This run uses the IHP SG13G2 PDK with a modified .lib file. The gates' delay, capacitance and power values were changed, so the results differ from those of the original IHP SG13G2. The other PDK files (.lef, .gds, wire RC) are unchanged.

==> src/rtl/fir_hs_ctrl_pkg.sv <==
// Shared definitions for the polyphase FIR handshake sequencer:
// FSM state encodings, error bit indices and the debug view of both FSMs.
package fir_hs_ctrl_pkg;

    // Input FSM states
    localparam logic [1:0] IN_IDLE  = 2'd0;
    localparam logic [1:0] IN_FORK  = 2'd1;
    localparam logic [1:0] IN_ACK   = 2'd2;
    localparam logic [1:0] IN_REL   = 2'd3;

    // Output FSM states (2'd3 unused, recovers to OUT_IDLE)
    localparam logic [1:0] OUT_IDLE = 2'd0;
    localparam logic [1:0] OUT_CAPT = 2'd1;
    localparam logic [1:0] OUT_ACK  = 2'd2;

    // Sticky error bit positions
    localparam int ERR_W      = 3;
    localparam int ERR_IN_TO  = 0;
    localparam int ERR_OUT_TO = 1;
    localparam int ERR_SPUR   = 2;

    // Debug view of both FSMs, exported on the top-level port o_dbg
    typedef struct packed {
        logic [1:0] in_state;
        logic [1:0] out_state;
    } fsm_dbg_t;

endpackage

==> src/rtl/fir_hs_ctrl_hs_join.sv <==
// Join detector for NR_SUB handshake wires: reports all-high / all-low and
// raises a one-cycle timeout pulse when a partial join (some but not all
// wires high) persists for TIMEOUT enabled cycles. The counter saturates so
// the pulse fires once per stall; a full or empty join re-arms it.
module hs_join #(
    parameter int NR_SUB  = 3,
    parameter int TIMEOUT = 64,
    parameter int TO_W    = 7
) (
    input  logic              clk,
    input  logic              rst,
    input  logic              i_en,
    input  logic [NR_SUB-1:0] i_bits,
    output logic              o_all_hi,
    output logic              o_all_lo,
    output logic              o_timeout
);

    localparam logic [TO_W-1:0] TO_MAX  = TO_W'(TIMEOUT);
    localparam logic [TO_W-1:0] TO_LAST = TO_W'(TIMEOUT - 1);

    logic [TO_W-1:0] r_cnt;
    logic            w_partial;

    assign o_all_hi  = &i_bits;
    assign o_all_lo  = ~|i_bits;
    assign w_partial = ~o_all_hi & ~o_all_lo;

    // Pulse on the cycle the partial-join count reaches TIMEOUT
    assign o_timeout = i_en & w_partial & (r_cnt == TO_LAST);

    // Count enabled partial-join cycles, saturating at TIMEOUT
    always_ff @(posedge clk or negedge rst) begin
        if (!rst) begin
            r_cnt <= '0;
        end else if (i_en && w_partial) begin
            if (r_cnt != TO_MAX) begin
                r_cnt <= r_cnt + 1'b1;
            end
        end else begin
            r_cnt <= '0;
        end
    end

endmodule

==> src/rtl/fir_hs_ctrl.sv <==
// Handshake sequencer for the 3-way polyphase FIR. Forks the input 4-phase
// handshake to the subfilter lanes, joins their acks, joins the subfilter
// results into the output handshake, and strobes the merged-output register.
//
// Handshake protocol (all ports): 4-phase return-to-zero. A requester raises
// req and holds it until it sees ack high; it then drops req and may not raise
// it again until ack has returned low. The acknowledger raises ack only in
// response to req, holds it until req falls, then drops it. Data crossing the
// handshake is valid from ack rising until req falls.
module fir_hs_ctrl
    import fir_hs_ctrl_pkg::*;
#(
    parameter int NR_SUB       = 3,
    parameter int MAX_INFLIGHT = 4,
    parameter int CNT_W        = 3,
    parameter int TIMEOUT      = 64,
    parameter int TO_W         = 7
) (
    input  logic              clk,
    input  logic              rst,
    input  logic              req_in,
    output logic              ack_in,
    input  logic              req_out,
    output logic              ack_out,
    output logic [NR_SUB-1:0] sf_req_in,
    input  logic [NR_SUB-1:0] sf_ack_in,
    input  logic [NR_SUB-1:0] sf_req_out,
    output logic [NR_SUB-1:0] sf_ack_out,
    output logic              cap_en,
    output logic [CNT_W-1:0]  inflight,
    output logic [ERR_W-1:0]  err,
    input  logic              err_clr,
    output fsm_dbg_t          o_dbg
);

    localparam logic [CNT_W-1:0] INFLIGHT_MAX = CNT_W'(MAX_INFLIGHT);

    logic [1:0]        r_in_state;
    logic [1:0]        r_out_state;
    logic              r_ack_in;
    logic              r_ack_out;
    logic [NR_SUB-1:0] r_sf_req_in;
    logic [NR_SUB-1:0] r_sf_ack_out;
    logic              r_cap_en;
    logic [CNT_W-1:0]  r_inflight;
    logic [ERR_W-1:0]  r_err;

    logic              w_ack_all_hi;
    logic              w_ack_all_lo;
    logic              w_in_to;
    logic              w_oreq_all_hi;
    logic              w_oreq_all_lo;
    logic              w_out_to;
    logic              w_in_join_en;
    logic              w_out_join_en;
    logic              w_accept;
    logic              w_deliver;
    logic              w_capture;
    logic              w_spurious;
    logic [ERR_W-1:0]  w_err_set;

    // Input join: lane acks are watched while the fork is pending or releasing
    assign w_in_join_en = (r_in_state == IN_FORK) | (r_in_state == IN_REL);

    hs_join #(
        .NR_SUB  (NR_SUB),
        .TIMEOUT (TIMEOUT),
        .TO_W    (TO_W)
    ) u_join_in (
        .clk       (clk),
        .rst       (rst),
        .i_en      (w_in_join_en),
        .i_bits    (sf_ack_in),
        .o_all_hi  (w_ack_all_hi),
        .o_all_lo  (w_ack_all_lo),
        .o_timeout (w_in_to)
    );

    // Output join: lane results are watched only while waiting to capture
    assign w_out_join_en = (r_out_state == OUT_IDLE);

    hs_join #(
        .NR_SUB  (NR_SUB),
        .TIMEOUT (TIMEOUT),
        .TO_W    (TO_W)
    ) u_join_out (
        .clk       (clk),
        .rst       (rst),
        .i_en      (w_out_join_en),
        .i_bits    (sf_req_out),
        .o_all_hi  (w_oreq_all_hi),
        .o_all_lo  (w_oreq_all_lo),
        .o_timeout (w_out_to)
    );

    // Acceptance: all lanes have taken the sample. Delivery: capture cycle.
    assign w_accept   = (r_in_state == IN_FORK) & w_ack_all_hi;
    assign w_deliver  = (r_out_state == OUT_CAPT);
    assign w_capture  = (r_out_state == OUT_IDLE) & w_oreq_all_hi & req_out
                        & (r_inflight != '0);
    // A lane presenting a result with nothing in flight is a protocol error
    assign w_spurious = (r_out_state == OUT_IDLE) & ~w_oreq_all_lo
                        & (r_inflight == '0);

    always_comb begin
        w_err_set             = '0;
        w_err_set[ERR_IN_TO]  = w_in_to;
        w_err_set[ERR_OUT_TO] = w_out_to;
        w_err_set[ERR_SPUR]   = w_spurious;
    end

    // Input FSM: fork req_in to all lanes, join acks, then release in order
    always_ff @(posedge clk or negedge rst) begin
        if (!rst) begin
            r_in_state  <= IN_IDLE;
            r_sf_req_in <= '0;
            r_ack_in    <= 1'b0;
        end else begin
            case (r_in_state)
                IN_IDLE: begin
                    if (req_in && (r_inflight < INFLIGHT_MAX)) begin
                        r_in_state  <= IN_FORK;
                        r_sf_req_in <= '1;
                    end
                end
                IN_FORK: begin
                    if (w_ack_all_hi) begin
                        r_in_state <= IN_ACK;
                        r_ack_in   <= 1'b1;
                    end
                end
                IN_ACK: begin
                    if (!req_in) begin
                        r_in_state  <= IN_REL;
                        r_sf_req_in <= '0;
                    end
                end
                IN_REL: begin
                    if (w_ack_all_lo) begin
                        r_in_state <= IN_IDLE;
                        r_ack_in   <= 1'b0;
                    end
                end
                default: begin
                    r_in_state  <= IN_IDLE;
                    r_sf_req_in <= '0;
                    r_ack_in    <= 1'b0;
                end
            endcase
        end
    end

    // Output FSM: capture joined result, then hold ack until both sides release
    always_ff @(posedge clk or negedge rst) begin
        if (!rst) begin
            r_out_state  <= OUT_IDLE;
            r_cap_en     <= 1'b0;
            r_ack_out    <= 1'b0;
            r_sf_ack_out <= '0;
        end else begin
            case (r_out_state)
                OUT_IDLE: begin
                    if (w_capture) begin
                        r_out_state <= OUT_CAPT;
                        r_cap_en    <= 1'b1;
                    end
                end
                OUT_CAPT: begin
                    r_out_state  <= OUT_ACK;
                    r_cap_en     <= 1'b0;
                    r_ack_out    <= 1'b1;
                    r_sf_ack_out <= '1;
                end
                OUT_ACK: begin
                    if (!req_out && w_oreq_all_lo) begin
                        r_out_state  <= OUT_IDLE;
                        r_ack_out    <= 1'b0;
                        r_sf_ack_out <= '0;
                    end
                end
                default: begin
                    r_out_state  <= OUT_IDLE;
                    r_cap_en     <= 1'b0;
                    r_ack_out    <= 1'b0;
                    r_sf_ack_out <= '0;
                end
            endcase
        end
    end

    // In-flight count: accept and deliver in the same cycle cancel out
    always_ff @(posedge clk or negedge rst) begin
        if (!rst) begin
            r_inflight <= '0;
        end else begin
            case ({w_accept, w_deliver})
                2'b10:   r_inflight <= r_inflight + 1'b1;
                2'b01:   r_inflight <= r_inflight - 1'b1;
                default: r_inflight <= r_inflight;
            endcase
        end
    end

    // Sticky error flags; a new set beats a simultaneous clear
    always_ff @(posedge clk or negedge rst) begin
        if (!rst) begin
            r_err <= '0;
        end else begin
            r_err <= w_err_set | (r_err & ~{ERR_W{err_clr}});
        end
    end

    assign ack_in          = r_ack_in;
    assign ack_out         = r_ack_out;
    assign sf_req_in       = r_sf_req_in;
    assign sf_ack_out      = r_sf_ack_out;
    assign cap_en          = r_cap_en;
    assign inflight        = r_inflight;
    assign err             = r_err;
    assign o_dbg.in_state  = r_in_state;
    assign o_dbg.out_state = r_out_state;

endmodule
==> config.mk <==
export PLATFORM = ihp-sg13g2
export DESIGN_NAME = fir_hs_ctrl
export DESIGN_NICKNAME = d
export VERILOG_FILES = /design/src/rtl/fir_hs_ctrl_pkg.sv /design/src/rtl/fir_hs_ctrl_hs_join.sv /design/src/rtl/fir_hs_ctrl.sv
export SDC_FILE = /design/constraint.sdc
export NUM_CORES = 1
export LEC_CHECK = 0
export ABC_CLOCK_PERIOD_IN_PS = 800
export BUFFER_PORTS_ARGS = -buffer_cell sg13g2_buf_2
export CORE_MARGIN = 30
export CORE_UTILIZATION = 34
export CTS_BUF_LIST = sg13g2_buf_16
export CTS_CLUSTER_DIAMETER = 100
export DETAILED_ROUTE_END_ITERATION = 10
export LIB_FILES = /design/modified/sg13g2_stdcell_typ_1p20V_25C.lib
export SYNTH_ARGS = -nofsm -noshare
export SYNTH_HDL_FRONTEND = slang
export SYNTH_SLANG_ARGS = --single-unit
==> constraint.sdc <==
create_clock -name clk -period 0.8 [get_ports clk]
set_input_delay 0.04 -clock clk [delete_from_list [all_inputs] [get_ports clk]]
set_output_delay 0.04 -clock clk [all_outputs]
set_load 0.02 [all_outputs]
==> ihp-sg13g2_excerpts/config.mk <==
# From ihp-sg13g2/config.mk (excerpt)
# The design's config.mk overrides what is set with ?=.
export DONT_USE_CELLS += \
sg13g2_lgcp_1 \
sg13g2_sighold \
sg13g2_slgcp_1 \
sg13g2_dfrbp_2
export IO_PLACER_V ?= Metal2
export IO_PLACER_H ?= Metal3
export CORE_MARGIN ?= 17.5
export PLACE_DENSITY ?= 0.65
export MIN_ROUTING_LAYER    ?= Metal2
export MAX_ROUTING_LAYER    ?= Metal5
==> ihp-sg13g2_excerpts/tech.lef <==
# From ihp-sg13g2/lef/sg13g2_tech.lef (excerpt)
LAYER Metal2
  TYPE ROUTING ;
  DIRECTION VERTICAL ;
  PITCH 0.48 ;
  WIDTH 0.20 ;
END Metal2
LAYER Metal3
  TYPE ROUTING ;
  DIRECTION HORIZONTAL ;
  PITCH 0.42 ;
  WIDTH 0.20 ;
END Metal3
LAYER Metal4
  TYPE ROUTING ;
  DIRECTION VERTICAL ;
  PITCH 0.48 ;
  WIDTH 0.20 ;
END Metal4
LAYER Metal5
  TYPE ROUTING ;
  DIRECTION HORIZONTAL ;
  PITCH 0.42 ;
  WIDTH 0.20 ;
END Metal5
# From ihp-sg13g2/lef/sg13g2_stdcell.lef (excerpt)
SITE CoreSite
  CLASS CORE ;
  SIZE 0.48 BY 3.78 ;
END CoreSite
==> ihp-sg13g2_excerpts/setRC.tcl <==
# From ihp-sg13g2/setRC.tcl (excerpt)
# Resistance in kohm and capacitance in pF, per um of wire. Final timing uses extracted values instead.
set_layer_rc -layer Metal2 -resistance 2.53519E-03 -capacitance 1.69121E-04
set_layer_rc -layer Metal3 -resistance 1.54329E-03 -capacitance 1.82832E-04
set_layer_rc -layer Metal4 -resistance 6.31424E-04 -capacitance 1.66454E-04
set_layer_rc -layer Metal5 -resistance 6.84051E-04 -capacitance 8.57431E-05
set_wire_rc -signal -resistance 2.07259E-03 -capacitance 1.73072E-04
set_wire_rc -clock -resistance 2.48603E-03 -capacitance 1.44812E-04
==> ihp-sg13g2_excerpts/modified/cells.lib <==
/* Modified .lib (not the original IHP SG13G2 values) */
/* Excerpt of the modified library that the flow read. Cells: for some kinds of gate, the type with
   the most total area after synthesis of the first run. Some cells of the worst setup path after
   synthesis of the first run are included. Delay tables are given for some arcs of that path, cut
   to the rows and columns near its slews and loads. Of an arc's conditions, only those that set its
   delay on the path are kept. Further tables are examples, with their first few index points only.
   Other cells, attributes and tables are omitted. */
/* /design/modified/sg13g2_stdcell_typ_1p20V_25C.lib (modified) */
library (sg13g2_stdcell_typ_1p20V_25C) {
  delay_model : table_lookup;
  capacitive_load_unit (1,pf);
  leakage_power_unit : "1pW";
  time_unit : "1ns";
  voltage_unit : "1V";
  nom_voltage : 1.2;
  power_lut_template (POWER_7x7ds1) {
    variable_1 : input_transition_time;
    variable_2 : total_output_net_capacitance;
  }
  lu_table_template (TIMING_DELAY_7x7ds1) {
    variable_1 : input_net_transition;
    variable_2 : total_output_net_capacitance;
  }
  power_lut_template (passive_POWER_7x1ds1) {
    variable_1 : input_transition_time;
  }
  cell (sg13g2_a21oi_1) {
    area : 9.072;
    cell_leakage_power : 85.8578;
    pin (Y) {
      direction : "output";
      function : "!((A1*A2)+B1)";
      max_capacitance : 0.3;
      timing () {
        related_pin : "A1";
        timing_sense : negative_unate;
        timing_type : combinational;
        cell_rise (TIMING_DELAY_7x7ds1) {
          index_1 ("0.0186, 0.0966");
          index_2 ("0.001, 0.0234, 0.039");
          values ( \
            "0.0333062, 0.126879, 0.190803", \
            "0.0515799, 0.149925, 0.214149" \
          );
        }
      }
    }
    pin (A1) {
      direction : "input";
      capacitance : 0.00328517;
      rise_capacitance : 0.00325465;
      fall_capacitance : 0.00331569;
    }
    pin (A2) {
      direction : "input";
      capacitance : 0.00332394;
      rise_capacitance : 0.00337444;
      fall_capacitance : 0.00327344;
    }
    pin (B1) {
      direction : "input";
      capacitance : 0.00313734;
      rise_capacitance : 0.00321419;
      fall_capacitance : 0.00306049;
    }
  }
  cell (sg13g2_and2_1) {
    area : 9.072;
    cell_leakage_power : 94.9509;
    pin (X) {
      direction : "output";
      function : "(A*B)";
      max_capacitance : 0.3;
      timing () {
        related_pin : "A";
        timing_sense : positive_unate;
        timing_type : combinational;
        cell_rise (TIMING_DELAY_7x7ds1) {
          index_1 ("0.0186, 0.0966, 0.174");
          index_2 ("0.001, 0.0234, 0.039");
          values ( \
            "0.0358006, 0.0729443, 0.0965439", \
            "0.0531831, 0.0908523, 0.114411", \
            "0.0645899, 0.102705, 0.126386" \
          );
        }
      }
    }
    pin (A) {
      direction : "input";
      capacitance : 0.00249171;
      rise_capacitance : 0.00249348;
      fall_capacitance : 0.00248993;
    }
    pin (B) {
      direction : "input";
      capacitance : 0.0024854;
      rise_capacitance : 0.00253771;
      fall_capacitance : 0.00243309;
    }
  }
  cell (sg13g2_buf_1) {
    area : 7.2576;
    cell_leakage_power : 55.1585;
    pin (X) {
      direction : "output";
      function : "A";
      max_capacitance : 0.3;
      timing () {
        related_pin : "A";
        timing_sense : positive_unate;
        timing_type : combinational;
        cell_rise (TIMING_DELAY_7x7ds1) {
          index_1 ("0.0186, 0.0966, 0.174");
          index_2 ("0.001, 0.0234, 0.039");
          values ( \
            "0.0362817, 0.08418, 0.11599", \
            "0.0605712, 0.108936, 0.140799", \
            "0.0757652, 0.124669, 0.15647" \
          );
        }
      }
    }
    pin (A) {
      direction : "input";
      capacitance : 0.00269343;
      rise_capacitance : 0.00272835;
      fall_capacitance : 0.00265852;
    }
  }
  cell (sg13g2_dfrbpq_1) {
    area : 48.9888;
    cell_leakage_power : 290.994;
    pin (Q) {
      direction : "output";
      function : "IQ";
      max_capacitance : 0.3;
      timing () {
        related_pin : "CLK";
        timing_sense : non_unate;
        timing_type : rising_edge;
        cell_rise (TIMING_DELAY_7x7ds1) {
          index_1 ("0.0186, 0.0966, 0.174");
          index_2 ("0.039, 0.0648, 0.108");
          values ( \
            "0.22779, 0.289598, 0.392404", \
            "0.260695, 0.322196, 0.42507", \
            "0.282657, 0.344148, 0.44699" \
          );
        }
      }
    }
    pin (CLK) {
      direction : "input";
      capacitance : 0.00321283;
      rise_capacitance : 0.00344445;
      fall_capacitance : 0.00294261;
      internal_power () {
        rise_power (passive_POWER_7x1ds1) {
          index_1 ("0.0186, 0.0966");
          values ( \
            "0.0123724, 0.0119398" \
          );
        }
      }
    }
    pin (D) {
      direction : "input";
      capacitance : 0.00164676;
      rise_capacitance : 0.00163505;
      fall_capacitance : 0.00165848;
    }
    pin (RESET_B) {
      direction : "input";
      capacitance : 0.00590053;
      rise_capacitance : 0.00591204;
      fall_capacitance : 0.00589092;
    }
    ff (IQ,IQN) {
      clear : "RESET_B'";
      clocked_on : "CLK";
      next_state : "D";
    }
  }
  cell (sg13g2_inv_1) {
    area : 5.4432;
    cell_leakage_power : 28.3514;
    pin (Y) {
      direction : "output";
      function : "!(A)";
      max_capacitance : 0.3;
      timing () {
        related_pin : "A";
        timing_sense : negative_unate;
        timing_type : combinational;
        cell_rise (TIMING_DELAY_7x7ds1) {
          index_1 ("0.0186, 0.0966");
          index_2 ("0.001, 0.0234, 0.039");
          values ( \
            "0.0207703, 0.0857459, 0.129418", \
            "0.0402317, 0.128653, 0.174065" \
          );
        }
      }
    }
    pin (A) {
      direction : "input";
      capacitance : 0.0031542;
      rise_capacitance : 0.00321112;
      fall_capacitance : 0.00309728;
    }
  }
  cell (sg13g2_mux2_1) {
    area : 18.144;
    cell_leakage_power : 197.071;
    pin (X) {
      direction : "output";
      function : "(!S*A0)+(S*A1)";
      max_capacitance : 0.3;
      timing () {
        related_pin : "S";
        timing_sense : negative_unate;
        timing_type : combinational;
        when : "(A0 * !A1)";
        cell_rise (TIMING_DELAY_7x7ds1) {
          index_1 ("0.0966, 0.174, 0.3294");
          index_2 ("0.001, 0.0234");
          values ( \
            "0.0833633, 0.122197", \
            "0.0949609, 0.13378", \
            "0.111422, 0.150277" \
          );
        }
      }
    }
    pin (A0) {
      direction : "input";
      capacitance : 0.00264152;
      rise_capacitance : 0.00268186;
      fall_capacitance : 0.00260118;
    }
    pin (A1) {
      direction : "input";
      capacitance : 0.00274038;
      rise_capacitance : 0.00278056;
      fall_capacitance : 0.0027002;
    }
    pin (S) {
      direction : "input";
      capacitance : 0.00479779;
      rise_capacitance : 0.00484176;
      fall_capacitance : 0.00475383;
    }
  }
  cell (sg13g2_nand3_1) {
    area : 9.072;
    cell_leakage_power : 72.3634;
    pin (Y) {
      direction : "output";
      function : "!(A*B*C)";
      max_capacitance : 0.3;
    }
    pin (A) {
      direction : "input";
      capacitance : 0.0037437;
      rise_capacitance : 0.00379046;
      fall_capacitance : 0.00369694;
    }
    pin (B) {
      direction : "input";
      capacitance : 0.00391234;
      rise_capacitance : 0.00404938;
      fall_capacitance : 0.00377529;
    }
    pin (C) {
      direction : "input";
      capacitance : 0.00387292;
      rise_capacitance : 0.00403033;
      fall_capacitance : 0.00371552;
    }
  }
  cell (sg13g2_nand4_1) {
    area : 10.8864;
    pin (Y) {
      direction : "output";
      function : "!(A*B*C*D)";
      max_capacitance : 0.3;
      timing () {
        related_pin : "B";
        timing_sense : negative_unate;
        timing_type : combinational;
        cell_fall (TIMING_DELAY_7x7ds1) {
          index_1 ("0.0966, 0.174, 0.3294");
          index_2 ("0.001, 0.0234, 0.039");
          values ( \
            "0.0844809, 0.244666, 0.351618", \
            "0.100516, 0.271088, 0.378827", \
            "0.123686, 0.31914, 0.431376" \
          );
        }
      }
    }
    pin (A) {
      direction : "input";
      capacitance : 0.00373234;
      rise_capacitance : 0.00377321;
      fall_capacitance : 0.00369145;
    }
    pin (B) {
      direction : "input";
      capacitance : 0.00391344;
      rise_capacitance : 0.00403907;
      fall_capacitance : 0.0037878;
    }
    pin (C) {
      direction : "input";
      capacitance : 0.00393779;
      rise_capacitance : 0.00407995;
      fall_capacitance : 0.00379564;
    }
    pin (D) {
      direction : "input";
      capacitance : 0.00389914;
      rise_capacitance : 0.00405765;
      fall_capacitance : 0.00374065;
    }
  }
  cell (sg13g2_nor2_1) {
    area : 7.2576;
    cell_leakage_power : 72.1434;
    pin (Y) {
      direction : "output";
      function : "!(A+B)";
      max_capacitance : 0.3;
      timing () {
        related_pin : "A";
        timing_sense : negative_unate;
        timing_type : combinational;
        cell_rise (TIMING_DELAY_7x7ds1) {
          index_1 ("0.0186, 0.0966, 0.174");
          index_2 ("0.001, 0.0234");
          values ( \
            "0.0243298, 0.100292", \
            "0.0380541, 0.118343", \
            "0.0455114, 0.134094" \
          );
        }
      }
      internal_power () {
        related_pin : "B";
        rise_power (POWER_7x7ds1) {
          index_1 ("0.0186, 0.0966, 0.174");
          index_2 ("0.001, 0.0234");
          values ( \
            "0.00300584, 0.00356805", \
            "0.00289359, 0.00322721", \
            "0.00310094, 0.00319745" \
          );
        }
      }
    }
    pin (A) {
      direction : "input";
      capacitance : 0.00410492;
      rise_capacitance : 0.00406644;
      fall_capacitance : 0.00414339;
    }
    pin (B) {
      direction : "input";
      capacitance : 0.00394073;
      rise_capacitance : 0.00404024;
      fall_capacitance : 0.00384121;
    }
  }
  cell (sg13g2_o21ai_1) {
    area : 9.072;
    cell_leakage_power : 117.775;
    pin (Y) {
      direction : "output";
      function : "!((A1+A2)*B1)";
      max_capacitance : 0.3;
      timing () {
        related_pin : "A1";
        timing_sense : negative_unate;
        timing_type : combinational;
        cell_rise (TIMING_DELAY_7x7ds1) {
          index_1 ("0.0186, 0.0966, 0.174");
          index_2 ("0.001, 0.0234");
          values ( \
            "0.05481, 0.183374", \
            "0.0781856, 0.209946", \
            "0.0933849, 0.232687" \
          );
        }
      }
    }
    pin (A1) {
      direction : "input";
      capacitance : 0.00411329;
      rise_capacitance : 0.0042263;
      fall_capacitance : 0.00400028;
    }
    pin (A2) {
      direction : "input";
      capacitance : 0.00407553;
      rise_capacitance : 0.0043036;
      fall_capacitance : 0.00384747;
    }
    pin (B1) {
      direction : "input";
      capacitance : 0.00391575;
      rise_capacitance : 0.00402554;
      fall_capacitance : 0.00380596;
    }
  }
  cell (sg13g2_or3_1) {
    area : 12.7008;
    cell_leakage_power : 65.8384;
    pin (X) {
      direction : "output";
      function : "(A+B+C)";
      max_capacitance : 0.3;
      timing () {
        related_pin : "A";
        timing_sense : positive_unate;
        timing_type : combinational;
        cell_rise (TIMING_DELAY_7x7ds1) {
          index_1 ("0.0186, 0.0966");
          index_2 ("0.001, 0.0234, 0.039");
          values ( \
            "0.0348605, 0.0713864, 0.0949898", \
            "0.0569387, 0.0936776, 0.117259" \
          );
        }
      }
    }
    pin (A) {
      direction : "input";
      capacitance : 0.00358004;
      rise_capacitance : 0.00359464;
      fall_capacitance : 0.00356545;
    }
    pin (B) {
      direction : "input";
      capacitance : 0.00348813;
      rise_capacitance : 0.00353884;
      fall_capacitance : 0.00343741;
    }
    pin (C) {
      direction : "input";
      capacitance : 0.00331625;
      rise_capacitance : 0.00344916;
      fall_capacitance : 0.00318336;
    }
  }
  cell (sg13g2_xnor2_1) {
    area : 14.5152;
    cell_leakage_power : 103.227;
    pin (Y) {
      direction : "output";
      function : "!(A^B)";
      max_capacitance : 0.3;
      timing () {
        related_pin : "B";
        timing_sense : positive_unate;
        timing_type : combinational;
        when : "A";
        cell_rise (TIMING_DELAY_7x7ds1) {
          index_1 ("0.0186, 0.0966");
          index_2 ("0.001, 0.0234, 0.039");
          values ( \
            "0.0667105, 0.132198, 0.17415", \
            "0.0983244, 0.165289, 0.207631" \
          );
        }
      }
      internal_power () {
        related_pin : "B";
        rise_power (POWER_7x7ds1) {
          index_1 ("0.0186, 0.0966");
          index_2 ("0.001, 0.0234, 0.039");
          values ( \
            "0.00795466, 0.0079216, 0.00774113", \
            "0.00761747, 0.00777512, 0.00773681" \
          );
        }
      }
    }
    pin (A) {
      direction : "input";
      capacitance : 0.00685858;
      rise_capacitance : 0.00689908;
      fall_capacitance : 0.00681809;
    }
    pin (B) {
      direction : "input";
      capacitance : 0.00620774;
      rise_capacitance : 0.00623372;
      fall_capacitance : 0.00618175;
    }
  }
}
The following results are with the modified .lib, not the original.
# After elaboration in Yosys (flattened, before gate mapping)
# Cells that the tools add are included.
# classes
add_sub_neg,4
magnitude_cmp,1
n_eq_ne,19
muxes,25
bitwise,20
reduce_logical,23
# op_table
cell,n
2-to-1 mux 7 bit,4
"adder 7 x 1 -> 7 bit, second input constant",2
"== test 7 x 6 -> 1 bit, second input constant",2
"inequality test 2 bit, second input constant",7
"inequality test 7 bit, second input constant",2
AND 1 bit,12
2-to-1 mux 2 bit,6
one-hot mux 3 bit (2 select lines),2
AND reduction 3 bit,4
2-to-1 mux 3 bit,3
one-hot mux 3 bit (3 select lines),1
"== test 2 bit, second input constant",4
one-hot mux 2 bit (4 select lines),1
"== test 2 x 1 -> 1 bit, second input constant",3
one-hot mux 2 bit (3 select lines),1
AND reduction 2 bit,3
nonzero test 2 bit,3
OR reduction 3 bit,2
logical AND 1 bit,4
zero test 2 bit,2
2-to-1 mux 1 bit,4
inverter 1 bit,4
one-hot mux 1 bit (2 select lines),2
AND reduction 4 bit,1
12 further kinds,13
# word_totals
register_bits,33
input_bits,11
output_inout_bits,19
wordCells,103

# Longest topological paths before layout
# Gate-level depths: netlist of the first run.
# logic_depth
ltp_word,6
mapped_depth,4

# Cells and area by module
# From an unflattened synthesis of the first run, not the netlist that was laid out.
# unflattened
cells_unflattened,139
area_unflattened_um2,2431.3
# by_module_without_submodules
module,n_inst,cells_per_inst,area_each_um2
hs_join,2,36,627.8
fir_hs_ctrl,1,67,1175.7

# Worst setup path before layout of the first run
# No wires, ideal clock.
# synth_path
path_type,register -> register
startpoint,reg r_in_state[0]
endpoint,reg r_inflight[1] (netlist: inflight[1])
setup_ns,0.109
t_arrival_ns,0.628
required_ns,0.691
slack_ns,0.062
path_stages_with_launch,4
path_buffers,0
period_less_slack_ns,0.738
cell_sequence,dfrbpq_1 > nand4_1 > mux2_1 > xnor2_1
# synth_between
elab_chain_len,4
# synth_rtl
item,line,source
from (decl),fir_hs_ctrl.sv:38,logic [1:0] r_in_state;
from (signal assigned),fir_hs_ctrl.sv:115,r_in_state <= IN_IDLE;
from (signal assigned),fir_hs_ctrl.sv:122,r_in_state <= IN_FORK;
from (signal assigned),fir_hs_ctrl.sv:128,r_in_state <= IN_ACK;
== test 2 x 1 -> 1 bit (*),fir_hs_ctrl.sv:97,assign w_accept = (r_in_state == IN_FORK) & w_ack_all_hi;
AND 1 bit (*),fir_hs_ctrl.sv:97,
== test 2 x 1 -> 1 bit / == test 2 bit (equally long branches),fir_hs_ctrl.sv:196,"case ({w_accept, w_deliver})"
one-hot mux 3 bit (2 select lines) / nonzero test 2 bit (equally long branches),-,
to (signal assigned),fir_hs_ctrl.sv:197,2'b10: r_inflight <= r_inflight + 1'b1;
to (signal assigned),fir_hs_ctrl.sv:198,2'b01: r_inflight <= r_inflight - 1'b1;
to (signal assigned),fir_hs_ctrl.sv:199,default: r_inflight <= r_inflight;
to (decl),fir_hs_ctrl.sv:45,logic [CNT_W-1:0] r_inflight;
# Every way passes the cells marked *; elsewhere a longest branch is shown, timed or not.
# A chain may end at the register's enable or synchronous reset.

# Final worst setup path of the first run
# layout_path
startpoint,reg u_join_out.r_cnt[1]
endpoint,reg r_err[1] (netlist: err[1])
# layout_between
elab_chain_len,3
# layout_rtl
item,line,source
from (decl),fir_hs_ctrl_hs_join.sv:22,logic [TO_W-1:0] r_cnt;
from (signal assigned),fir_hs_ctrl_hs_join.sv:38,r_cnt <= r_cnt + 1'b1;
== test 7 x 6 -> 1 bit,fir_hs_ctrl_hs_join.sv:30,assign o_timeout = i_en & w_partial & (r_cnt == TO_LAST);
AND 1 bit,fir_hs_ctrl_hs_join.sv:30,
bitwise OR 3 bit,fir_hs_ctrl.sv:209,r_err <= w_err_set | (r_err & ~{ERR_W{err_clr}});
to (signal assigned),fir_hs_ctrl.sv:209,
to (decl),fir_hs_ctrl.sv:46,logic [ERR_W-1:0] r_err;
# Every way passes these cells.

# Cells and area after synthesis of the first run, for the excerpt's cell types
# synth_cells_by_type
cell_type,n,total_area_um2
dfrbpq_1,28,1371.7
xnor2_1,9,130.6
nor2_1,13,94.3
o21ai_1,9,81.6
a21oi_1,8,72.6
nand3_1,6,54.4
and2_1,5,45.4
buf_1,6,43.5
or3_1,3,38.1
mux2_1,2,36.3
inv_1,6,32.7
nand4_1,2,21.8
other types (12),38,377.4
all cells,135,2400.5

# Slew, load and delay along the worst setup path after synthesis of the first run
# No wires, ideal clock.
# synth_launch
path_type,register -> register
launch_clock_arrival_ns,0.0000
# synth_arcs
cell_type,pins,edges,input_slew_ns,fanout,load_pF,arc_delay_ns
dfrbpq_1,CLK->Q,rise->rise,0.0000,8,0.0459,0.2364
nand4_1,B->Y,rise->fall,0.1661,3,0.0163,0.2149
mux2_1,S->X,fall->rise,0.1912,1,0.0062,0.1058
xnor2_1,B->Y,rise->rise,0.0249,1,0.0016,0.0711
# synth_capture
t_arrival_ns,0.6282
required_ns,0.6906
slack_ns,0.0624

The following results are with the modified .lib, not the original.
==> impl_metrics.prom, run 1 <==
# TYPE chip_impl_metric gauge
chip_impl_metric{name="final-max-slew-violation-count",unit=""} 0
chip_impl_metric{name="relSlewSlack",unit="%"} 92.7
chip_impl_metric{name="grt_max_degree",unit=""} 9
chip_impl_metric{name="achievable-frequency",unit="MHz"} 1380
chip_impl_metric{name="crit_path_max_incr_delay",unit="ns"} 0.18
chip_impl_metric{name="fill_cells",unit=""} 436
chip_impl_metric{name="die_width",unit="um"} 144
chip_impl_metric{name="syn_nets",unit=""} 146
chip_impl_metric{name="synth_seq_area_share",unit="%"} 57.1
chip_impl_metric{name="cts_buffers",unit=""} 5
chip_impl_metric{name="syn-mean-instance-area",unit="um2"} 17.8
chip_impl_metric{name="avgRoutedWirePerCell",unit="um"} 24.4
chip_impl_metric{name="rows",unit=""} 22
chip_impl_metric{name="layout_min_cycle_time",unit="ns"} 0.722
chip_impl_metric{name="final_number_of_setup_violating_endpoints",unit=""} 0
chip_impl_metric{name="dp_hpwl",unit="mm"} 3.52
chip_impl_metric{name="timing.critical_path.buf_inv",unit=""} 0
chip_impl_metric{name="finish.net_count",unit=""} 185
chip_impl_info{name="synthTopCellsByArea",value="dfrbpq_1 57%, xnor2_1 5.4%, nor2_1 3.9%"} 1
chip_impl_metric{name="floorplan.initialDensity",unit="%"} 34.6
chip_impl_metric{name="viasPerCell",unit=""} 5.84
chip_impl_metric{name="dr_total_vias",unit=""} 1004
chip_impl_metric{name="timing.critical_path.fanout_max",unit=""} 4
chip_impl_info{name="crit_path_cell_trace",value="and2_1, nand4_1, or3_1, o21ai_1"} 1
chip_impl_info{name="critical_path_type",value="reg -> reg"} 1
chip_impl_metric{name="core-area",unit="um2"} 6950
chip_impl_metric{name="flops_latches_synth",unit=""} 28
chip_impl_metric{name="die_area",unit="um2"} 20700
chip_impl_info{name="yosys_top_cell_by_area",value="dfrbpq_1"} 1
chip_impl_metric{name="ys_types",unit=""} 24
chip_impl_metric{name="clkLatencyLatePin",unit="ns"} 0.10
chip_impl_metric{name="area_growth_syn_to_layout",unit="%"} 21.4
chip_impl_metric{name="nWellTaps",unit=""} 0
chip_impl_metric{name="worst-endpoint-arrival",unit="ns"} 0.71
chip_impl_metric{name="io_pins",unit=""} 30
chip_impl_metric{name="yosysWarningCount",unit=""} 1
chip_impl_metric{name="post-cts-setup-buffers",unit=""} 0
chip_impl_metric{name="place.port_buffers",unit=""} 29
chip_impl_metric{name="detailedRoute.firstIterationViolations",unit=""} 36
chip_impl_metric{name="cts.clk_slew.worst_paths",unit="ns"} 0.02
chip_impl_metric{name="p_leak",unit="uW"} 0.168
chip_impl_metric{name="die_h",unit="um"} 144
chip_impl_metric{name="cts_max_path_buffers",unit=""} 2
chip_impl_metric{name="grt_antenna_before_repair",unit=""} 0
chip_impl_info{name="run_status",value="completed"} 1
chip_impl_metric{name="ff_latch_area",unit="um2"} 1370
chip_impl_info{name="grt_setup_unrepaired",value="no"} 1
chip_impl_metric{name="post_synth_inst_count",unit=""} 135
chip_impl_metric{name="num_antenna_cells",unit=""} 0
chip_impl_info{name="clockRootBuffer",value="buf_16"} 1
chip_impl_metric{name="timing.final.crit_share",unit="%"} 90.3
chip_impl_metric{name="grt_pass1_wl",unit="mm"} 6.78
chip_impl_metric{name="mappedNetlistArea",unit="um2"} 2400
chip_impl_info{name="setup.worst_path.end_class",value="flop"} 1
chip_impl_metric{name="synth_top_cell_area_share",unit="%"} 57.1
chip_impl_metric{name="cts_hold_buffers",unit=""} 0
chip_impl_metric{name="remaining_drc_errors",unit=""} 0
chip_impl_metric{name="cts.sink_count",unit=""} 28
chip_impl_metric{name="worst_ir_drop_on_vdd",unit="mV"} 30.3
chip_impl_info{name="timing.hold.worst.class",value="in -> reg"} 1
chip_impl_info{name="cp_top_family",value="simple AND/OR/NAND/NOR gates"} 1
chip_impl_metric{name="finalSetupTns",unit="ns"} 0
chip_impl_metric{name="drive_above_1_share",unit="%"} 21.5
chip_impl_metric{name="timing_hold_violations_final",unit=""} 0
chip_impl_metric{name="drt-total-wl",unit="mm"} 4.20
chip_impl_metric{name="via_count_of_the_first_global_routing_pass",unit=""} 1101
chip_impl_metric{name="worst_slew_pin_slew",unit="ns"} 0.184
chip_impl_metric{name="post_cts_resize_count",unit=""} 0
chip_impl_metric{name="global_route.overflow_total",unit=""} 0
chip_impl_metric{name="power_per_cell_area",unit="nW/um2"} 1960
chip_impl_metric{name="worst_clock_skew",unit="ns"} 0.00129
chip_impl_metric{name="detailedRoute.firstPassIterationCount",unit=""} 4
chip_impl_metric{name="cts.htree.levels",unit=""} 2
chip_impl_metric{name="pins_over_their_fanout_limit",unit=""} 0
chip_impl_info{name="synth_top_flop_cell",value="dfrbpq_1"} 1
chip_impl_metric{name="maxCapViolCount",unit=""} 0
chip_impl_metric{name="worst-endpoint-required",unit="ns"} 0.79
chip_impl_metric{name="final_area",unit="um2"} 2910
chip_impl_metric{name="gp_congestion",unit=""} 0.539
chip_impl_metric{name="final_antenna_net_count",unit=""} 0
chip_impl_info{name="worst_setup_path_start_kind",value="flop"} 1
chip_impl_info{name="most_frequently_used_cell_type_in_the_post_synthesis_netlist",value="dfrbpq_1"} 1
chip_impl_metric{name="gr-usage-all-layers",unit="%"} 2.84
chip_impl_metric{name="post-place-cells",unit=""} 167
chip_impl_metric{name="fin_total_pwr",unit="uW"} 5700
chip_impl_info{name="synth_commonest_cells",value="28 x dfrbpq_1, 13 x nor2_1, 9 x o21ai_1, 9 x xnor2_1, 8 x a21oi_1"} 1
chip_impl_info{name="clock_tree_from_tritoncts",value="built"} 1
chip_impl_info{name="critical-path-slowest-cell",value="dfrbpq_1"} 1
chip_impl_metric{name="area_of_combinational_cells_with_multiple_inputs",unit="um2"} 945
chip_impl_metric{name="placed_cell_area",unit="um2"} 2690
chip_impl_metric{name="layout.cells.non_filler",unit=""} 172
==> layout by cell type, fill, tap and decap left out <==
cell type / synthesis / routed
a21oi_1: 8 / 8
xor2_1: 4 / 4
or2_1: 2 / 2
o21ai_1: 9 / 9
a21o_1: 2 / 2
buf_2: 0 / 30
nand2b_1: 5 / 5
and2_2: 1 / 1
nor3_1: 5 / 5
nor4_1: 4 / 4
buf_16: 0 / 5
buf_1: 6 / 8
or3_1: 3 / 3
and2_1: 5 / 5
inv_1: 6 / 6
nor2_1: 13 / 13
inv_2: 1 / 1
and4_1: 1 / 1
nor2b_1: 5 / 5
mux2_1: 2 / 2
xnor2_1: 9 / 9
nand3_1: 6 / 6
nand2_1: 7 / 7
dfrbpq_1: 28 / 28
and3_1: 1 / 1
nand4_1: 2 / 2
==> final cells by class <==
type / count / share of cell area, %
sequential: 28 / 47.1
multi-input combinational: 94 / 32.4
timing repair buffer: 38 / 11.3
clock buffer: 5 / 7.78
inverter: 7 / 1.37
==> report_power, final <==
group | internal [uW] | switching (uW)
registers | 2750 | 278
logic | 569 | 705
clock network | 985 | 413
total | 4300 | 1400
==> state kept, by name, summed over array words and instances (netlist names) <==
| signal | count |
|---|---|
| inflight | 3 |
| err | 3 |
| u_join_out.r_cnt | 7 |
| cap_en | 1 |
| sf_ack_out | 1 |
| r_out_state | 2 |
| ack_in | 1 |
| u_join_in.r_cnt | 7 |
| sf_req_in | 1 |
| r_in_state | 2 |
==> stage by stage <==
step	hold WS [ns]	util [%]	setup WS, ns
3_5_place_dp	0.174	38.7	0.0841
5_1_grt	0.0867	42.0	0.0278
3_3_place_gp	0.167	38.7	0.127
4_1_cts	0.0677	42.0	0.0790
6_report	0.0720	42.0	0.0776
2_1_floorplan	0.108	-	0.0624
==> final timing paths <==
kind,to,slack (ns),cells after the start,startpoint
setup reg to reg,err[1],0.08,4,u_join_out.r_cnt[1]
hold / removal,err[2],0.07,2,err_clr
min in group asynchronous,r_in_state[1],0.12,1,rst
hold reg to reg,cap_en,0.23,2,cap_en
max in group asynchronous,err[1],0.45,2,rst
setup / recovery,err[1],0.08,4,u_join_out.r_cnt[1]
==> metal layers <==
metal   vias to the layer above  wire [um]  GRT usage (%)
Metal1                      550          -              -
Metal2                      446       1950           6.05
Metal3                        8       2200           5.37
Metal4                        0         52              0
Metal5                        -          0              0
==> logic make-up after synthesis <==
family,share of synthesized area (%)
XOR/XNOR,7.86
AO/OA/AOI/OAI,7.48
buffers and inverters,3.48
AND/OR/NAND/NOR,22.5
flip-flops,57.1
multiplexers,1.51
(Power assumes the default switching activity.)
==> run 2, diff against run 1 <==
BUFFER_PORTS_ARGS = unset   (was -buffer_cell sg13g2_buf_2)
CORE_MARGIN = 25   (was 30)
DONT_BUFFER_PORTS = 1   (was unset)
The following results are with the modified .lib, not the original.
==> impl_metrics.prom, run 2 (synthesis gave the netlist of run 1 again) <==
# TYPE chip_impl_metric gauge
chip_impl_metric{name="num_antenna_cells",unit=""} 0
chip_impl_metric{name="relSlewSlack",unit="%"} 89.4
chip_impl_metric{name="post-route-util",unit="%"} 40.0
chip_impl_metric{name="gr-usage-all-layers",unit="%"} 3.15
chip_impl_metric{name="power.net_switching",unit="uW"} 1320
chip_impl_metric{name="drive_above_1_share",unit="%"} 4.90
chip_impl_metric{name="avgRoutedWirePerCell",unit="um"} 26.5
chip_impl_metric{name="final_antenna_net_count",unit=""} 0
chip_impl_metric{name="worst_clock_skew",unit="ns"} 0.00152
chip_impl_metric{name="drt-total-wl",unit="mm"} 3.79
chip_impl_metric{name="remaining_drc_errors",unit=""} 0
chip_impl_metric{name="gp_congestion",unit=""} 0.536
chip_impl_metric{name="cts_max_path_buffers",unit=""} 2
chip_impl_metric{name="viasPerCell",unit=""} 6.50
chip_impl_metric{name="power_per_cell_area",unit="nW/um2"} 2050
chip_impl_metric{name="detailedRoute.firstPassIterationCount",unit=""} 4
chip_impl_info{name="clock_tree_from_tritoncts",value="built"} 1
chip_impl_metric{name="detailroute.wirelength.metal4",unit="um"} 70
chip_impl_metric{name="post-cts-setup-buffers",unit=""} 0
chip_impl_info{name="worst_setup_path_start_kind",value="flop"} 1
chip_impl_metric{name="dr_total_vias",unit=""} 930
chip_impl_metric{name="detailedRoute.firstIterationViolations",unit=""} 44
chip_impl_info{name="clockRootBuffer",value="buf_16"} 1
chip_impl_metric{name="grt_pass1_wl",unit="mm"} 6.11
chip_impl_metric{name="worst_slew_pin_slew",unit="ns"} 0.266
chip_impl_metric{name="metal3_length",unit="mm"} 1.75
chip_impl_metric{name="die_h",unit="um"} 134
chip_impl_metric{name="worst-endpoint-arrival",unit="ns"} 0.72
chip_impl_metric{name="final_number_of_setup_violating_endpoints",unit=""} 0
chip_impl_info{name="grt_setup_unrepaired",value="no"} 1
chip_impl_metric{name="layout_min_cycle_time",unit="ns"} 0.718
chip_impl_metric{name="cts_hold_buffers",unit=""} 0
chip_impl_info{name="layout.cells.most_common",value="dfrbpq_1"} 1
chip_impl_info{name="run_status",value="completed"} 1
chip_impl_metric{name="worst-r2r-setup-slack",unit="ns"} 0.08
chip_impl_metric{name="nWellTaps",unit=""} 0
chip_impl_metric{name="cts.sink_count",unit=""} 28
chip_impl_metric{name="cts.htree.levels",unit=""} 2
chip_impl_metric{name="die_area",unit="um2"} 18000
chip_impl_metric{name="final_area",unit="um2"} 2650
chip_impl_metric{name="grt_max_degree",unit=""} 29
chip_impl_metric{name="worst_ir_drop_on_vdd",unit="mV"} 10.6
chip_impl_metric{name="layout.cells.non_filler",unit=""} 143
chip_impl_metric{name="worst-endpoint-required",unit="ns"} 0.80
chip_impl_metric{name="rows",unit=""} 21
chip_impl_info{name="r2r_start",value="u_join_out.r_cnt[1]"} 1
chip_impl_metric{name="maxCapViolCount",unit=""} 0
chip_impl_metric{name="finish.net_count",unit=""} 156
chip_impl_metric{name="timing_hold_violations_final",unit=""} 0
chip_impl_info{name="most-common-layout-cells",value="28 x dfrbpq_1, 13 x nor2_1, 9 x o21ai_1, 9 x xnor2_1, 9 x buf_1"} 1
chip_impl_metric{name="placed_cell_area",unit="um2"} 2420
chip_impl_metric{name="ff_latch_area",unit="um2"} 1370
chip_impl_metric{name="die_width",unit="um"} 134
chip_impl_metric{name="core-area",unit="um2"} 6630
chip_impl_metric{name="floorplan.initialDensity",unit="%"} 36.2
chip_impl_metric{name="area_of_combinational_cells_with_multiple_inputs",unit="um2"} 945
chip_impl_metric{name="grt_antenna_before_repair",unit=""} 0
chip_impl_metric{name="via_count_of_the_first_global_routing_pass",unit=""} 951
chip_impl_metric{name="global_route.overflow_total",unit=""} 0
chip_impl_metric{name="min_hold_slack",unit="ns"} 0.00986
chip_impl_metric{name="timing.final.crit_share",unit="%"} 89.8
chip_impl_info{name="reg_top3",value="u_join_in.r_cnt (7), u_join_out.r_cnt (7)"} 1
chip_impl_info{name="regToRegEndpoint",value="u_join_out.r_cnt[5]"} 1
chip_impl_info{name="critical_path_type",value="reg -> reg"} 1
chip_impl_metric{name="switching_share",unit="%"} 24.3
chip_impl_metric{name="timing.critical_path.fanout_max",unit=""} 4
chip_impl_metric{name="cellInternalPower",unit="uW"} 4110
chip_impl_metric{name="holdPathStages",unit=""} 1
chip_impl_metric{name="final-max-slew-violation-count",unit=""} 0
chip_impl_metric{name="area_growth_syn_to_layout",unit="%"} 10.4
chip_impl_metric{name="post-place-cells",unit=""} 138
chip_impl_metric{name="share_clk_of_total_power",unit="%"} 26.1
chip_impl_metric{name="finalSetupTns",unit="ns"} 0
chip_impl_metric{name="reg2regPathDepth",unit=""} 4
chip_impl_metric{name="detail_route.wirelength.metal2",unit="mm"} 1.97
chip_impl_metric{name="io_pins",unit=""} 30
chip_impl_metric{name="post_cts_resize_count",unit=""} 0
chip_impl_info{name="crit_path_start",value="u_join_out.r_cnt[1]"} 1
chip_impl_metric{name="cts_buffers",unit=""} 5
chip_impl_metric{name="fill_cells",unit=""} 412
chip_impl_metric{name="achievable-frequency",unit="MHz"} 1390
chip_impl_info{name="setup.worst_path.end_class",value="flop"} 1
chip_impl_metric{name="pins_over_their_fanout_limit",unit=""} 0
chip_impl_metric{name="place.port_buffers",unit=""} 0
chip_impl_info{name="worst_setup_path_endpoint",value="u_join_out.r_cnt[5]"} 1
chip_impl_metric{name="sequentialPowerShare",unit="%"} 56.9
chip_impl_info{name="timing.hold.worst.class",value="in -> reg"} 1
chip_impl_metric{name="clkLatencyLatePin",unit="ns"} 0.10
chip_impl_metric{name="power_share_of_the_combinational_group",unit="%"} 16.9
chip_impl_metric{name="dp_hpwl",unit="mm"} 2.92
chip_impl_metric{name="cts.clk_slew.worst_paths",unit="ns"} 0.02
chip_impl_metric{name="p_leak",unit="uW"} 0.167
run 2: changes by cell type in the layout (fill, tap and decap cells not counted), sizes merged:
cell,change
buf,-29
run 2: worst min-delay path by stage:
stage | to | startpoint | slack (ns)
final | err[2] | err_clr | 0.01
after global routing | err[2] | err_clr | 0.009
after CTS | err[2] | err_clr | 0.004
after detailed placement | err[2] | err_clr | 0.11
after global placement | err[2] | err_clr | 0.11
after floorplan | err[2] | err_clr | 0.11
run 2: layout make-up:
class	count	area share [%]
inverter	7	1.51
sequential	28	51.8
multi-input combinational	94	35.7
timing repair buffer	9	2.47
clock buffer	5	8.56
run 2: layer usage:
metal / vias up / share of wire, % / global-route usage, %
Metal1: 492 / - / -
Metal2: 423 / 52 / 7.70
Metal3: 15 / 46 / 5.16
Metal4: 0 / 1.8 / 0
Metal5: - / 0 / 0
run 2: per-stage QoR:
step | setup WS (ns) | power (uW)
after floorplan | 0.0624 | 3820
after global placement | 0.125 | 4000
after detailed placement | 0.0870 | 4050
after CTS | 0.0862 | 5480
after global routing | 0.0261 | 5680
final | 0.0816 | 5430
run 2: worst max-delay path, stage by stage, from the launching register on:
cell,delay (ns)
dfrbpq_1,0.17
and2_1,0.08
nand4_1,0.18
xnor2_1,0.14
nor2_1,0.04
run 2: power by group through the flow:
stage	Combinational, uW	Sequential, uW	Clock (uW)
after detailed placement	939	3110	0
after CTS	943	3100	1430
after global routing	1040	3130	1500
after global placement	909	3090	0
final	919	3090	1420
after floorplan	658	3160	0
==> run 3, diff against run 2 <==
--- a/config.mk
+++ b/config.mk
@@ -14,4 +14,5 @@
 export DONT_BUFFER_PORTS = 1
 export LIB_FILES = /design/modified/sg13g2_stdcell_typ_1p20V_25C.lib
+export REMOVE_ABC_BUFFERS = 1
 export SYNTH_ARGS = -nofsm -noshare
 export SYNTH_HDL_FRONTEND = slang
==> constraint.sdc (replaced) <==
create_clock -name clk -period 0.8 [get_ports clk]
set_input_delay 0.08 -clock clk [delete_from_list [all_inputs] [get_ports clk]]
set_output_delay 0.08 -clock clk [all_outputs]
set_load 0.02 [all_outputs]
The following results are with the modified .lib, not the original.
==> impl_metrics.prom, run 3 (synthesis gave the netlist of run 1 again) <==
# TYPE chip_impl_metric gauge
chip_impl_info{name="layout.cells.most_common",value="dfrbpq_1"} 1
chip_impl_metric{name="via_count_of_the_first_global_routing_pass",unit=""} 960
chip_impl_metric{name="io_pins",unit=""} 30
chip_impl_metric{name="post-cts-setup-buffers",unit=""} 0
chip_impl_metric{name="post-place-cells",unit=""} 139
chip_impl_metric{name="cts.clk_slew.worst_paths",unit="ns"} 0.02
chip_impl_metric{name="die_area",unit="um2"} 18000
chip_impl_metric{name="timing.final.crit_share",unit="%"} 88.3
chip_impl_info{name="worst_setup_path_start_kind",value="flop"} 1
chip_impl_info{name="clockRootBuffer",value="buf_16"} 1
chip_impl_metric{name="worst_clock_skew",unit="ns"} 0.00133
chip_impl_metric{name="num_antenna_cells",unit=""} 0
chip_impl_info{name="grt_setup_unrepaired",value="no"} 1
chip_impl_metric{name="drt-total-wl",unit="mm"} 3.81
chip_impl_metric{name="power_per_cell_area",unit="nW/um2"} 2050
chip_impl_metric{name="grt_antenna_before_repair",unit=""} 0
chip_impl_metric{name="clkLatencyLatePin",unit="ns"} 0.10
chip_impl_metric{name="final_number_of_setup_violating_endpoints",unit=""} 0
chip_impl_metric{name="finish.net_count",unit=""} 157
chip_impl_metric{name="die_h",unit="um"} 134
chip_impl_metric{name="achievable-frequency",unit="MHz"} 1420
chip_impl_metric{name="cts_hold_buffers",unit=""} 0
chip_impl_metric{name="final-max-slew-violation-count",unit=""} 0
chip_impl_metric{name="gr-usage-all-layers",unit="%"} 3.08
chip_impl_metric{name="die_width",unit="um"} 134
chip_impl_metric{name="gp_congestion",unit=""} 0.546
chip_impl_metric{name="worst-endpoint-required",unit="ns"} 0.80
chip_impl_metric{name="dp_hpwl",unit="mm"} 2.95
chip_impl_metric{name="fin_total_pwr",unit="uW"} 5430
chip_impl_metric{name="dr_total_vias",unit=""} 914
chip_impl_metric{name="detailedRoute.firstIterationViolations",unit=""} 42
chip_impl_metric{name="detail_route.wirelength.metal2",unit="mm"} 2.06
chip_impl_metric{name="p_leak",unit="uW"} 0.166
chip_impl_info{name="setup.worst_path.end_class",value="flop"} 1
chip_impl_metric{name="layout.cells.non_filler",unit=""} 144
chip_impl_metric{name="layout_min_cycle_time",unit="ns"} 0.707
chip_impl_metric{name="timing.critical_path.fanout_max",unit=""} 4
chip_impl_metric{name="relSlewSlack",unit="%"} 90.1
chip_impl_metric{name="cts_max_path_buffers",unit=""} 2
chip_impl_metric{name="detailedRoute.firstPassIterationCount",unit=""} 4
chip_impl_metric{name="nWellTaps",unit=""} 0
chip_impl_metric{name="global_route.overflow_total",unit=""} 0
chip_impl_metric{name="cts_buffers",unit=""} 5
chip_impl_metric{name="maxCapViolCount",unit=""} 0
chip_impl_metric{name="viasPerCell",unit=""} 6.35
chip_impl_info{name="reg_top3",value="u_join_in.r_cnt (7), u_join_out.r_cnt (7)"} 1
chip_impl_metric{name="post_cts_resize_count",unit=""} 0
chip_impl_info{name="timing.hold.worst.class",value="in -> reg"} 1
chip_impl_metric{name="area_growth_syn_to_layout",unit="%"} 10.7
chip_impl_metric{name="finalSetupTns",unit="ns"} 0
chip_impl_metric{name="worst_slew_pin_slew",unit="ns"} 0.248
chip_impl_metric{name="metal3_length",unit="mm"} 1.71
chip_impl_metric{name="worst-endpoint-arrival",unit="ns"} 0.70
chip_impl_info{name="most-common-layout-cells",value="28 x dfrbpq_1, 13 x nor2_1, 10 x buf_1"} 1
chip_impl_info{name="run_status",value="completed"} 1
chip_impl_metric{name="cts.sink_count",unit=""} 28
chip_impl_metric{name="detailroute.wirelength.metal4",unit="um"} 32
chip_impl_info{name="clock_tree_from_tritoncts",value="built"} 1
chip_impl_metric{name="remaining_drc_errors",unit=""} 0
chip_impl_metric{name="grt_pass1_wl",unit="mm"} 6.02
chip_impl_metric{name="worst_ir_drop_on_vdd",unit="mV"} 9.66
chip_impl_metric{name="core-area",unit="um2"} 6630
chip_impl_metric{name="place.port_buffers",unit=""} 0
chip_impl_metric{name="placed_cell_area",unit="um2"} 2430
chip_impl_metric{name="rows",unit=""} 21
chip_impl_metric{name="final_antenna_net_count",unit=""} 0
chip_impl_metric{name="floorplan.initialDensity",unit="%"} 36.2
chip_impl_metric{name="cts.htree.levels",unit=""} 2
chip_impl_info{name="critical_path_type",value="reg -> reg"} 1
chip_impl_metric{name="grt_max_degree",unit=""} 29
chip_impl_metric{name="pins_over_their_fanout_limit",unit=""} 0
chip_impl_metric{name="avgRoutedWirePerCell",unit="um"} 26.5
chip_impl_metric{name="timing_hold_violations_final",unit=""} 0
chip_impl_metric{name="drive_above_1_share",unit="%"} 4.86
chip_impl_metric{name="final_area",unit="um2"} 2660
==> run 3: cell types whose count changed in the layout (fill, tap and decap cells not counted), sizes merged <==
cell  previous run  this run
buf             14        15
==> run 3: final timing paths <==
| path | depth (start not counted) | end | from | slack (ns) |
|---|---|---|---|---|
| max reg2reg | 4 | u_join_out.r_cnt[6] | u_join_out.r_cnt[0] | 0.09 |
| max | 4 | u_join_out.r_cnt[6] | u_join_out.r_cnt[0] | 0.09 |
| min | 1 | err[2] | err_clr | 0.05 |
| max in group asynchronous | 0 | u_join_in.r_cnt[6] | rst | 0.71 |
| min in group asynchronous | 0 | r_in_state[1] | rst | 0.07 |
| min reg2reg | 2 | u_join_in.r_cnt[6] | u_join_in.r_cnt[6] | 0.27 |
==> run 3: through the flow <==
step / hold slack, ns / utilization, % / setup slack (ns)
floorplan: 0.148 / - / 0.0624
global placement: 0.153 / 36.6 / 0.128
detailed placement: 0.152 / 36.6 / 0.0971
CTS: 0.0410 / 40.1 / 0.0924
global route: 0.0456 / 40.1 / 0.0301
finish: 0.0475 / 40.1 / 0.0935
==> run 3: worst max-delay path, cell delays in order (launching register included) <==
cell      delay [ns]
dfrbpq_1        0.17
and2_1          0.08
nand4_1         0.18
o21ai_1         0.11
a21oi_1         0.06
==> run 3: where the power goes <==
| part | total [uW] | internal [uW] | switching (uW) |
|---|---|---|---|
| Sequential | 3040 | 2750 | 293 |
| Clock | 1410 | 985 | 422 |
| Combinational | 982 | 382 | 600 |
| Total | 5430 | 4120 | 1320 |
==> run 3: layer usage <==
layer	share of wire, %	GRT usage [%]
Metal2	54	7.73
Metal3	45	4.90
Metal4	0.84	0
Metal5	0.18	0
==> run 3: final cells by class <==
| cell class | instances | area [um2] |
|---|---|---|
| fill | 417 | 3970 |
| clock buffer | 5 | 227 |
| inverter | 7 | 39.9 |
| multi-input combinational | 94 | 945 |
| sequential | 28 | 1370 |
| timing repair buffer | 10 | 72.6 |
